[src/rtl/video_timing_gol.sv]
// 720p video timing generator with a Game of Life step-request handshake.
// Optional macro STEP_DIV_EN: one step per step_div+1 frames instead of every frame.
module video_timing_gol #(
  parameter int SYNC_DELAY   = 2,  // 1..4
  parameter int STEP_DIV_W   = 8,
  parameter int H_ACTIVE     = 1280,
  parameter int H_SYNC_START = 1390,
  parameter int H_SYNC_END   = 1430,
  parameter int H_TOTAL      = 1650,
  parameter int V_ACTIVE     = 720,
  parameter int V_SYNC_START = 725,
  parameter int V_SYNC_END   = 730,
  parameter int V_TOTAL      = 750
) (
  input  logic                  clk,
  input  logic                  rst,
  output logic [11:0]           pixel_x,
  output logic [11:0]           pixel_y,
  output logic                  de,
  output logic                  de_o,
  output logic                  hsync_o,
  output logic                  vsync_o,
  output logic                  frame_start,
  input  logic [STEP_DIV_W-1:0] step_div,
  output logic                  step_req,
  input  logic                  step_ack,
  output logic [7:0]            overrun_cnt
);

  localparam logic [11:0] H_LAST = 12'(H_TOTAL - 1);
  localparam logic [11:0] V_LAST = 12'(V_TOTAL - 1);
  localparam logic [11:0] H_ACT  = 12'(H_ACTIVE);
  localparam logic [11:0] V_ACT  = 12'(V_ACTIVE);
  localparam logic [11:0] H_SS   = 12'(H_SYNC_START);
  localparam logic [11:0] H_SE   = 12'(H_SYNC_END);
  localparam logic [11:0] V_SS   = 12'(V_SYNC_START);
  localparam logic [11:0] V_SE   = 12'(V_SYNC_END);

  logic [11:0] next_x;
  logic [11:0] next_y;
  logic        hsync;
  logic        vsync;
  logic        blank_start;
  logic        step_evt;

  always_comb begin
    next_x = pixel_x + 12'd1;
    next_y = pixel_y;
    if (pixel_x == H_LAST) begin
      next_x = '0;
      next_y = (pixel_y == V_LAST) ? '0 : pixel_y + 12'd1;
    end
  end

  // Every timing output is decoded from the next-state counters so it lines up with them.
  always_ff @(posedge clk) begin
    if (rst) begin
      pixel_x     <= H_LAST;
      pixel_y     <= V_LAST;
      de          <= 1'b0;
      hsync       <= 1'b0;
      vsync       <= 1'b0;
      frame_start <= 1'b0;
    end else begin
      pixel_x     <= next_x;
      pixel_y     <= next_y;
      de          <= (next_x < H_ACT) && (next_y < V_ACT);
      hsync       <= (next_x >= H_SS) && (next_x < H_SE);
      vsync       <= (next_y >= V_SS) && (next_y < V_SE);
      frame_start <= (next_x == 12'd0) && (next_y == 12'd0);
    end
  end

  logic [2:0] sync_pipe [SYNC_DELAY];

  always_ff @(posedge clk) begin
    if (rst) begin
      for (int i = 0; i < SYNC_DELAY; i++) sync_pipe[i] <= '0;
    end else begin
      sync_pipe[0] <= {de, hsync, vsync};
      for (int i = 1; i < SYNC_DELAY; i++) sync_pipe[i] <= sync_pipe[i-1];
    end
  end

  assign {de_o, hsync_o, vsync_o} = sync_pipe[SYNC_DELAY-1];

  assign blank_start = (pixel_x == 12'd0) && (pixel_y == V_ACT);

`ifdef STEP_DIV_EN
  logic [STEP_DIV_W-1:0] div_cnt;
  logic                  div_hit;

  // >= rather than == so a step_div lowered below the count fires at the next blank.
  assign div_hit = (div_cnt >= step_div);

  always_ff @(posedge clk) begin
    if (rst)              div_cnt <= '0;
    else if (blank_start) div_cnt <= div_hit ? '0 : div_cnt + STEP_DIV_W'(1);
  end

  assign step_evt = blank_start && div_hit;
`else
  logic unused_step_div;
  assign unused_step_div = ^step_div;
  assign step_evt        = blank_start;
`endif

  // step_req: valid-style request, held until step_ack is sampled high; ack while idle is ignored.
  typedef enum logic {S_IDLE, S_REQ} hs_state_t;
  hs_state_t state, state_nxt;
  logic      overrun_inc;

  always_ff @(posedge clk) begin
    if (rst) state <= S_IDLE;
    else     state <= state_nxt;
  end

  always_comb begin
    state_nxt   = state;
    overrun_inc = 1'b0;
    case (state)
      S_IDLE: if (step_evt) state_nxt = S_REQ;
      S_REQ: begin
        if (step_evt) overrun_inc = !step_ack;
        else if (step_ack) state_nxt = S_IDLE;
      end
      default: state_nxt = S_IDLE;
    endcase
  end

  assign step_req = (state == S_REQ);

  always_ff @(posedge clk) begin
    if (rst)                                     overrun_cnt <= '0;
    else if (overrun_inc && overrun_cnt != 8'hFF) overrun_cnt <= overrun_cnt + 8'd1;
  end

endmodule
[config.mk]
export PLATFORM = ihp-sg13g2
export DESIGN_NAME = video_timing_gol
export DESIGN_NICKNAME = d
export VERILOG_FILES = /design/src/rtl/video_timing_gol.sv
export SDC_FILE = /design/constraint.sdc
export NUM_CORES = 1
export LEC_CHECK = 0
export BUFFER_PORTS_ARGS = -buffer_cell sg13g2_buf_1
export CAP_MARGIN = 20
export CORE_UTILIZATION = 25
export CTS_BUF_LIST = sg13g2_buf_8
export DETAILED_ROUTE_END_ITERATION = 10
export SLEW_MARGIN = 10
export SYNTH_ARGS = -nofsm -noshare
export SYNTH_HDL_FRONTEND = slang
export SYNTH_SLANG_ARGS = --single-unit
[constraint.sdc]
create_clock -name clk -period 1.5 [get_ports clk]
set_clock_uncertainty 0.15 [all_clocks]
set_input_delay 0.075 -clock clk [delete_from_list [all_inputs] [get_ports clk]]
set_output_delay 0.075 -clock clk [all_outputs]
set_load 0.01 [all_outputs]
After elaboration in Yosys (flattened, before gate mapping) --
Memories as Yosys holds them, arrays and structs flattened. Index checks and enable logic that the tools add are counted.
Operators by class: add/subtract/negate cells 3, order comparisons 6, equality and inequality tests 4, mux-type cells 14, bitwise gates (word level) 3, reduce and logical (&&, ||, !) cells 10
Operators with widths (count):
- $logic_not A12 Y1 | 3
- $mux W12 | 3
- $add A12 B1 Y12 const B | 2
- $eq A12 B10 Y1 const B | 2
- $lt A12 B10 Y1 const B | 2
- $lt A12 B11 Y1 const B | 2
- $eq A12 B11 Y1 const B | 1
- $ge A12 B10 Y1 const B | 1
- $ge A12 B11 Y1 const B | 1
- $add A8 B1 Y8 const B | 1
- $mux W1 | 8
- $ne A8 B8 Y1 const B | 1
- $logic_and A1 B1 Y1 | 6
- $mux W3 | 2
- $or A1 B1 Y1 | 2
- $pmux W1 S2 | 1
- $logic_not A1 Y1 | 1
- $not A1 Y1 | 1
Word-level totals: bits in registers 37, bits in writable memories 6, bits of input ports 11, output and inout bits 38, word-level logic and storage cells 49, memories kept 1
Memory list:
- sync_pipe | depth 2, bits a word 3, rd ports 2, clocked after memory_dff 0, write ports 2, RTL line 74 | logic [2:0] sync_pipe [SYNC_DELAY];

Logic depth before layout (Yosys ltp) --
Gate-level depths: netlist (run 1).
depth in word-level cells 5, depth in mapped cells 7, gate-level depth less buffers 6

Least setup slack after synthesis (run 1) --
No wires, ideal clock.
path type reg-to-reg, from reg pixel_x[4], to reg de, library setup time 0.135 ns, arrival 1.347 ns, data required time 1.215 ns, slack -0.132 ns, stages on the path, launching flop included 8, path buffers 1, period minus slack after synthesis 1.632 ns, cells stage by stage dfrbpq_1 -> buf_16 -> nand3_1 -> or3_1 -> nor3_1 -> mux2_1 -> and2_1 -> nor4_2
On the way: word-level cells in the longest chain between the ends 4, elaborated cells on any way between the ends 7, those cells by class add/sub: 1; order compare: 2; eq/ne: 1; mux: 2; reduce/logical: 1
RTL lines:
- from (decl) | RTL line 17 | output logic [11:0] pixel_x,
- from (signal assigned) | RTL line 65 | pixel_x <= next_x;
- $add A12 B1 Y12 / $eq A12 B11 Y1 (equally long branches) | RTL line 47, 49
- $mux W12 | RTL line 49 | if (pixel_x == H_LAST) begin
- $lt A12 B11 Y1 / $lt A12 B10 Y1 (equally long branches) | RTL line 67 | de <= (next_x < H_ACT) && (next_y < V_ACT);
- $logic_and A1 B1 Y1 (*) | RTL line 67
- to (signal assigned) | RTL line 67
- to (decl) | RTL line 19 | output logic de,
Mark *: on every way between the ends. The rest lies on a longest branch, timed or not. A chain may end at the register's enable or synchronous reset.

Final worst setup path (run 1) --
from reg pixel_x[2], to reg frame_start
On the way: word-level cells in the longest chain between the ends 4, elaborated cells on any way between the ends 7, those cells by class add/sub: 1; eq/ne: 1; mux: 2; reduce/logical: 3
RTL lines:
- $add A12 B1 Y12 / $eq A12 B11 Y1 (equally long branches) | RTL line 47, 49
- $mux W12 | RTL line 49
- $logic_not A12 Y1 | RTL line 70 | frame_start <= (next_x == 12'd0) && (next_y == 12'd0);
- $logic_and A1 B1 Y1 (*) | RTL line 70
- to (signal assigned) | RTL line 70
- to (decl) | RTL line 23 | output logic frame_start,
Marked as above.

==> metrics.txt, run 1 <==
synth warn=1; Placed Cells=403; xor and xnor area share after synthesis=7.32%; clk sinks=43; layout cell share with drive strength beyond 1=14.9%; CTS tree=built; Top Metal Used=Metal4; crit path launch type=register; synth unique cells=33; final worst path period need=1.60 ns; TritonRoute pass-1 iters=4; Synth Area per Inst=16.8 sq um; Clock Latency Late Sink=0.17 ns; Setup-failing EPs final=6; Starting Density=25.8%; Placer Congestion=0.477; setup TNS=-0.330 ns; DP HPWL=7.66 mm; Fin Hold WS=0.0243 ns; Placement Setup Slack=-0.134 ns; worst path bufs/invs=1; area leader, netlist=dfrbpq_1; Cell Area, Synth=4360 sq um; fin nets=442; final setup margin=-0.0974 ns; root buffer cell=buf_8; failing checks=setup timing; initial antenna violation count=0; Metal2 WL=5.18 mm; Vias=2,371; first-pass GRT wire length=15.3 mm; max-slew violation count=0; max_slew headroom=88.1%; largest net degree at the start of global routing=9; outcome=complete, but fails checks; area fraction of the dominant cell type after synthesis=48.3%; largest family of logic cells by synthesized area=simple AND/OR/NAND/NOR gates; crit end category=register; clk slew on worst S/H paths=0.03 ns; Routed Antenna Nets=0; CP peak stage delay=0.25 ns; IO Pins=49; Final Hold Vio Count=0; CTS Buffer Depth=2; Metal3 WL=4.07 mm; top-count cell post-synth=dfrbpq_1; worst slew pin tran=0.298 ns; Die W=167 um; ANT cells=0; Layout area overhead=36.5%; drt drc=0; critical-path cell list=or4_1 -> or4_1 -> nor3_2 -> buf_2 -> nand3_1 -> a22oi_1 -> and4_1; CTS HTree Levels=3; Max IR drop VDD=5.14 mV; DR iter-0 viols=246; Total Wirelength=9.67 mm; total CTS buffers=9; leakage=702 nW; CP Class=register to register; CP dominant cell by count=or4_1; die area=27,900 sq um; Top delay family on crit path=simple AND/OR/NAND/NOR gates; max-fanout violation count=0; final std cells w/o fill=436; wire length per cell=22.2 um; Metal4 routed WL=423 um; maxcap violations=0; fin util=35.2%; cell area power density=740 nW/um^2; Global Route Usage Sum=4.80%; number of port buffers=40; DR vias/cell=5.44; Worst Hold Class=input pin to register; Die Y=167 um; max frequency=0.626 GHz; CP Data Required Time=1.39 ns; Crit Path Max Fanout=4; vias in the first global route=2,384; Well Taps=0; post-synthesis compound-gate area fraction=6.74%; top cells by count, synth=43 x dfrbpq_1, 27 x nor2_1, 17 x nand2_1; Slowest-stage cell, CP=or4_1; synth top area cells=dfrbpq_1 48%, nor2_1 4.5%, xor2_1 4.0%; global route overflow=0; WP data arrival=1.49 ns; unrepaired setup endpoints after global routing=true; Row Count=34; Yosys reg bits=43; Synth Flop Type=dfrbpq_1; Mapped Cells=259; sequential share of the synthesized area=48.3%; synthesized-area fraction occupied by and/or/nand/nor cells=32.9%; Core Region=16,900 sq um; post-synthesis mux area share=1.29%; final worst-path cycle share=106%
worst paths after layout:
check | startpoint | end | slack, ns | cells after the start
min | rst | step_req$_SDFF_PP0_ | 0.02 | 2
max | pixel_x[2]$_SDFF_PP0_ | frame_start$_SDFF_PP0_ | -0.1 | 7
min reg2reg | vsync$_SDFF_PP0_ | sync_pipe[0][0]$_SDFF_PP0_ | 0.10 | 1
max reg2reg | pixel_x[2]$_SDFF_PP0_ | frame_start$_SDFF_PP0_ | -0.1 | 7
layer usage:
layer   vias up  GRT usage [%]
Metal4        0         0.0491
Metal5        -              0
Metal3       74           7.18
Metal2     1039           12.6
Metal1     1258              -
layout make-up:
| class | count | area, sq um |
|---|---|---|
| multi-input combinational | 200 | 2200 |
| clock inverter | 7 | 38.1 |
| clock buffer | 9 | 212 |
| tie | 43 | 312 |
| sequential | 43 | 2120 |
| inverter | 6 | 32.7 |
| fill | 1138 | 10900 |
| timing repair buffer | 128 | 1040 |
flip-flops by register name (all words and copies together) (netlist names):
name / cells
frame_start: 1
de: 1
vsync: 1
pixel_y: 12
sync_pipe: 6
hsync: 1
step_req: 1
overrun_cnt: 8
pixel_x: 12
placed cells by master, fill, tap and decap left out, drive strengths merged:
master         n
nand4         11
inv           13
and2          10
nand2         17
a22oi          3
a221oi         2
a21oi          8
tiehi         43
buf          136
nor2b         11
dlygate4sd3    1
nand2b         8
nand3b         3
xnor2         10
or4            3
or3            2
a21o           4
xor2          12
mux2           3
nor3          11
o21ai         12
nand3         16
and3           4
and4           6
dfrbpq        43
nor4          12
nor2          27
or2            5
stage by stage:
| step | instance area, sq um | total power [mW] |
|---|---|---|
| 2_1_floorplan | 4680 | 2.87 |
| 3_3_place_gp | 5400 | 3.45 |
| 3_5_place_dp | 5400 | 3.47 |
| 4_1_cts | 5810 | 4.33 |
| 5_1_grt | 5950 | 4.68 |
| 6_report | 5950 | 4.41 |
worst reg2reg max path: stages (launching register included):
cell      delay [ns]
dfrbpq_2        0.19
or4_1           0.24
or4_1           0.25
nor3_2          0.10
buf_2           0.12
nand3_1         0.09
a22oi_1         0.13
and4_1          0.19
cell families (layout without fill, tap and decap cells):
| group | after synthesis | in the layout |
|---|---|---|
| buffers and inverters | 15 | 150 |
| other | 1 | 43 |
| xor gates and xnor gates | 22 | 22 |
| DFF | 43 | 43 |
| AOI/OAI and AO/OA | 29 | 29 |
| and+or+nand+nor | 146 | 146 |
| muxes | 3 | 3 |
where the power goes:
group | internal (mW) | total [mW] | switching, mW
sequential | 1.79 | 1.88 | 0.0911
combinational | 0.747 | 1.76 | 1.02
clock | 0.455 | 0.758 | 0.303
timing repair:
action	4_1_cts	5_1_grt
cloned	0	0
hold endpoints to repair	1	0
setup buffers	7	12
resized for setup	12	24
setup endpoints to repair	13	24
pin swaps	9	28
hold buffers	1	0
Note: power is estimated with default switching activity, not from simulation.
==> inputs of run 2 (changes only) <==
--- a/config.mk
+++ b/config.mk
@@ -7,8 +7,8 @@
 export LEC_CHECK = 0
 export BUFFER_PORTS_ARGS = -buffer_cell sg13g2_buf_1
 export CAP_MARGIN = 20
-export CORE_UTILIZATION = 25
-export CTS_BUF_LIST = sg13g2_buf_8
+export CORE_UTILIZATION = 30
+export CTS_BUF_LIST = sg13g2_buf_16
 export DETAILED_ROUTE_END_ITERATION = 10
 export SLEW_MARGIN = 10
 export SYNTH_ARGS = -nofsm -noshare
==> run 2 against run 1 <==
The flow still finishes with violations (setup timing). Combinational power increased by 8%. Worst setup slack gained 0.039 ns. Global-route usage increased by 0.70 points. Final cell count rose by 1.6%. Power is 15% higher. Sequential power about the same.
==> metrics.txt, run 2 (synthesis gave the netlist of run 1 again) <==
outcome=complete, but fails checks; initial antenna violation count=0 (unchanged); fin nets=449 (+1.6%); Crit Path Max Fanout=3 (-1); Global Route Usage Sum=5.50% (+0.70 points); CP Data Required Time=1.39 ns (about the same); crit end category=register; Die Y=156 um (-6.9%); max_slew headroom=91.7% (+3.6 points); Core Region=14,100 sq um (-17%); Total Wirelength=9.57 mm (-1.0%); DP HPWL=7.32 mm (-4.5%); total CTS buffers=9 (unchanged); CTS Buffer Depth=2 (unchanged); max frequency=0.642 GHz (+2.5%); max-fanout violation count=0 (unchanged); first-pass GRT wire length=15.1 mm (-1.3%); clk slew on worst S/H paths=0.02 ns (about the same); global route overflow=0 (unchanged); ANT cells=0 (unchanged); final setup margin=-0.0587 ns (+0.0387 ns); power consumption=5.06 mW (+15%); CP Class=register to register; Row Count=31 (-8.8%); CTS tree=built; Max IR drop VDD=7.51 mV (+46%); Slowest-stage cell, CP=mux2_1; Fin Hold WS=0.105 ns (+0.0810 ns); failing checks=setup timing; commonest cells after routing, fill and taps aside=104 x buf_1, 43 x tiehi, 37 x dfrbpq_1; Placement Setup Slack=-0.127 ns (+0.00791 ns); CP peak stage delay=0.21 ns (-0.04 ns); layout cell share with drive strength beyond 1=16.3% (+1.3 points); worst slew pin tran=0.209 ns (-0.0895 ns); Top delay family on crit path=simple AND/OR/NAND/NOR gates; critical-path cell list=nor4_2 -> buf_2 -> nand4_1 -> buf_4 -> nor3_2 -> mux2_1 -> nor3_2 -> and4_1; Well Taps=0 (unchanged); vias in the first global route=2,416 (+1.3%); CP dominant cell by count=nor3_2; max-slew violation count=0 (unchanged); most common cell after layout, fill and taps aside=buf_1; final worst path period need=1.56 ns (-0.0387 ns); number of port buffers=40 (unchanged); final worst-path cycle share=104% (-2.6 points); DR iter-0 viols=169 (-31%); drt drc=0 (unchanged); Placer Congestion=0.480 (+0.61%); CTS HTree Levels=3 (unchanged); cell area power density=804 nW/um^2 (+8.6%); Die W=156 um (-6.9%); maxcap violations=0 (unchanged); Layout area overhead=44.3%; worst path bufs/invs=2 (+1); die area=24,200 sq um (-13%); Starting Density=31.0% (+5.2 points); IO Pins=49 (unchanged); Routed Antenna Nets=0 (unchanged); largest net degree at the start of global routing=9 (unchanged); root buffer cell=buf_16; Worst Hold Class=register to register; leakage=518 nW (-26%); clk sinks=43 (unchanged); Vias=2,412 (+1.7%); DR vias/cell=5.44 (+0.12%); WP data arrival=1.45 ns (-0.04 ns); Largest regs=pixel_x x12, pixel_y x12, overrun_cnt x8; Setup-failing EPs final=8 (+2); crit path launch type=register; TritonRoute pass-1 iters=4 (unchanged); Final Hold Vio Count=0 (unchanged); unrepaired setup endpoints after global routing=true; Clock Latency Late Sink=0.16 ns (about the same); wire length per cell=21.6 um (-2.6%)
-- run 2: cell types whose count changed in the layout (fill, tap and decap cells not counted), sizes merged --
cell / previous run / this run
buf: 136 / 142
dlygate4sd3: 1 / 2
-- run 2: worst register-to-register path: stages, from the launching register on --
cell	delay, ns
dfrbpq_2	0.19
nor4_2	0.15
buf_2	0.12
nand4_1	0.12
buf_4	0.12
nor3_2	0.12
mux2_1	0.21
nor3_2	0.10
and4_1	0.17
-- run 2: worst paths after layout --
| check | from | endpoint | slack, ns | depth (start not counted) |
|---|---|---|---|---|
| max | pixel_x[3]$_SDFF_PP0_ | frame_start$_SDFF_PP0_ | -0.06 | 8 |
| min | hsync$_SDFF_PP0_ | sync_pipe[0][1]$_SDFF_PP0_ | 0.11 | 1 |
| max reg2reg | pixel_x[3]$_SDFF_PP0_ | frame_start$_SDFF_PP0_ | -0.06 | 8 |
| min reg2reg | hsync$_SDFF_PP0_ | sync_pipe[0][1]$_SDFF_PP0_ | 0.11 | 1 |
-- run 2: metal layers --
metal	track usage, %	vias up	part of all wire (%)	routed length [um]
Metal3	8.60	64	43	4140
Metal4	0.151	2	3.9	370
Metal1	-	1279	-	-
Metal2	13.9	1067	53	5050
Metal5	0	-	0.13	12
-- run 2: cell type report --
type,instances,area (sq um)
flip-flops and latches,43,2120
fillers,857,7770
multi-input cells,200,2240
clock buffers,9,408
repair buffers,135,1150
tie cells,43,312
inverters,6,32.7
clock inverters,7,38.1
-- run 2: per-stage QoR --
stage               cells  instance area, sq um  setup TNS, ns  utilization, %
floorplan             301                  4680         -0.118               -
global placement      401                  5380         -0.322            38.2
detailed placement    401                  5380         -0.415            38.2
CTS                   437                  6100        -0.0787            43.4
global route          443                  6300          -1.52            44.8
finish                443                  6300         -0.215            44.8
-- run 2: timing repair --
action	4_1_cts	5_1_grt
hold endpoints to repair	2	0
pin swaps	12	25
setup buffers	18	7
endpoints found under the setup margin	13	25
gates resized for setup	16	36
hold buffers	2	0
-- run 2: power by group --
part / switching (mW) / internal (mW)
Combinational: 1.04 / 0.853
Sequential: 0.109 / 1.79
Clock: 0.375 / 0.885
==> inputs of run 3 (changes only) <==
--- a/config.mk
+++ b/config.mk
@@ -10,7 +10,8 @@
 export CORE_UTILIZATION = 30
 export CTS_BUF_LIST = sg13g2_buf_16
 export DETAILED_ROUTE_END_ITERATION = 10
-export SLEW_MARGIN = 10
+export HOLD_SLACK_MARGIN = 0.12
+export SLEW_MARGIN = 0
 export SYNTH_ARGS = -nofsm -noshare
 export SYNTH_HDL_FRONTEND = slang
 export SYNTH_SLANG_ARGS = --single-unit
==> run 3 against run 2 <==
The flow still finishes with violations (setup timing). Sequential cell count unchanged. Hold slack improved by 0.034 ns. Via count increased by 0.17%. Routed wire length about the same. Clock-buffer cell count unchanged. Worst setup slack got worse by 0.015 ns. Combinational power decreased by 3%. Die area unchanged. Final cell count increased by 0.90%. Register-to-register slack about the same. Maximum frequency decreased by 0.95%. Power decreased by 1.0%. Critical path type unchanged. Critical endpoint is now pixel_y[11]$_SDFF_PP0_. Largest cell class unchanged. Highest routed layer unchanged.
==> metrics.txt, run 3 (synthesis gave the netlist of run 1 again) <==
outcome=complete, but fails checks; failing checks=setup timing; initial antenna violation count=0 (unchanged); worst slew pin tran=0.207 ns (-0.00117 ns); Worst Hold Class=register to register; Final Hold Vio Count=0 (unchanged); first-pass GRT wire length=15.3 mm (+1.5%); drt drc=0 (unchanged); Starting Density=31.0% (unchanged); final worst path period need=1.57 ns (+0.0149 ns); DP HPWL=7.32 mm (unchanged); Placed Cells=401 (unchanged); most common cell after layout, fill and taps aside=buf_1; cell area power density=791 nW/um^2 (-1.6%); Total Wirelength=9.58 mm (about the same); DR iter-0 viols=166 (-1.8%); Crit Path Max Fanout=4 (+1); clk slew on worst S/H paths=0.02 ns (about the same); fin util=45.0% (+0.26 points); fin nets=453 (+0.89%); Clock Latency Late Sink=0.16 ns (about the same); DR vias/cell=5.40 (-0.73%); worst flop-to-flop path startpoint=pixel_x[1]$_SDFF_PP0_; max-fanout violation count=0 (unchanged); CTS Buffer Depth=2 (unchanged); global route overflow=0 (unchanged); Vias=2,416 (+0.17%); Max IR drop VDD=7.53 mV (+0.15%); final worst-path cycle share=105% (+0.99 points); layout cell share with drive strength beyond 1=14.5% (-1.7 points); Worst Setup SP=pixel_x[1]$_SDFF_PP0_; GRT Metal2 Usage=14.2% (+0.36 points); CTS HTree Levels=3 (unchanged); ANT cells=0 (unchanged); Filler Cell Count=853 (-0.47%); die area=24,200 sq um (unchanged); unrepaired setup endpoints after global routing=true; TritonRoute pass-1 iters=6 (+2); Routed Antenna Nets=0 (unchanged); Die Y=156 um (unchanged); Largest regs=pixel_x x12, pixel_y x12, overrun_cnt x8; Placer Congestion=0.480 (unchanged); leakage=517 nW (-0.30%); CP dominant cell by count=buf_1; max-slew violation count=0 (unchanged); final std cells w/o fill=447 (+0.90%); Core Region=14,100 sq um (unchanged); crit path launch type=register; max_slew headroom=91.7% (about the same); largest net degree at the start of global routing=9 (unchanged); IO Pins=49 (unchanged); Slowest-stage cell, CP=nor4_2; CP peak stage delay=0.23 ns (+0.02 ns); CTS tree=built; Global Route Usage Sum=5.58% (+0.087 points); CP Data Required Time=1.39 ns (about the same); Setup-failing EPs final=8 (unchanged); clk sinks=43 (unchanged); GR peak layer=Metal2; max frequency=0.635 GHz (-0.95%); root buffer cell=buf_16; total CTS buffers=9 (unchanged); Row Count=31 (unchanged); WP data arrival=1.47 ns (+0.02 ns); maxcap violations=0 (unchanged); Well Taps=0 (unchanged); final setup margin=-0.0736 ns (-0.0149 ns); GRT Metal4 Usage=0.151% (unchanged); Hold Crit Start=de$_SDFF_PP0_; number of port buffers=40 (unchanged); crit end category=register; critical-path cell list=buf_8 -> nand2b_2 -> buf_1 -> or3_1 -> nor4_2 -> buf_1 -> nand2_1 -> xor2_1 -> nor2_1; commonest cells after routing, fill and taps aside=109 x buf_1, 43 x tiehi, 37 x dfrbpq_1; Die W=156 um (unchanged); vias in the first global route=2,431 (+0.62%); wire length per cell=21.4 um (-0.85%); Metal3 track demand over resource=8.62% (+0.029 points); Layout area overhead=45.2%; CP Class=register to register
-- run 3: changes by cell type in the layout (fill, tap and decap cells not counted), sizes merged --
cell	delta
buf	-1
dlygate4sd3	+5
-- run 3: layer usage --
metal / wire length [um] / up-vias
Metal5: 19 / -
Metal4: 401 / 3
Metal3: 4080 / 74
Metal2: 5070 / 1049
Metal1: - / 1290
-- run 3: final timing paths --
kind | to | slack, ns | depth (start not counted)
setup / recovery | pixel_y[11]$_SDFF_PP0_ | -0.07 | 9
hold / removal | sync_pipe[0][2]$_SDFF_PP0_ | 0.14 | 1
setup reg to reg | pixel_y[11]$_SDFF_PP0_ | -0.07 | 9
hold reg to reg | sync_pipe[0][2]$_SDFF_PP0_ | 0.14 | 1
-- run 3: metrics by stage --
step | hold WS (ns) | TNS (ns) | total power [mW] | instance area (sq um) | setup slack [ns]
final | 0.139 | -0.319 | 5.01 | 6330 | -0.0736
after global routing | 0.147 | -1.84 | 5.29 | 6330 | -0.142
after CTS | 0.133 | -0.0787 | 4.86 | 6180 | -0.0238
after detailed placement | 0.101 | -0.415 | 3.43 | 5380 | -0.127
after global placement | 0.0978 | -0.322 | 3.41 | 5380 | -0.108
after floorplan | 0.0425 | -0.118 | 2.87 | 4680 | -0.0786
-- run 3: critical path, delay by kind of cell (launching register included) --
kind / cells / cell delay [ns]
flops: 1 / 0.19
simple gates: 5 / 0.69
buf+inv: 3 / 0.31
xor+xnor: 1 / 0.11
-- run 3: power by group --
part | internal (mW) | switching (mW)
registers | 1.79 | 0.108
logic | 0.812 | 1.03
clock network | 0.885 | 0.374
total | 3.49 | 1.52
-- run 3: timing repair --
| action | 4_1_cts | 5_1_grt |
|---|---|---|
| gates resized for setup | 16 | 26 |
| setup buffers | 18 | 6 |
| hold buffers | 7 | 0 |
| hold endpoints to repair | 7 | 0 |
| setup endpoints to repair | 13 | 25 |
| pin swaps | 12 | 20 |
-- run 3: final cells by class --
cell class | instances | area (sq um) | area share (%)
repair buffers | 139 | 1180 | 18.7
inverters | 6 | 32.7 | 0.516
tie cells | 43 | 312 | 4.93
clock inverters | 7 | 38.1 | 0.602
multi-input cells | 200 | 2240 | 35.4
flip-flops and latches | 43 | 2120 | 33.4
clock buffers | 9 | 408 | 6.45
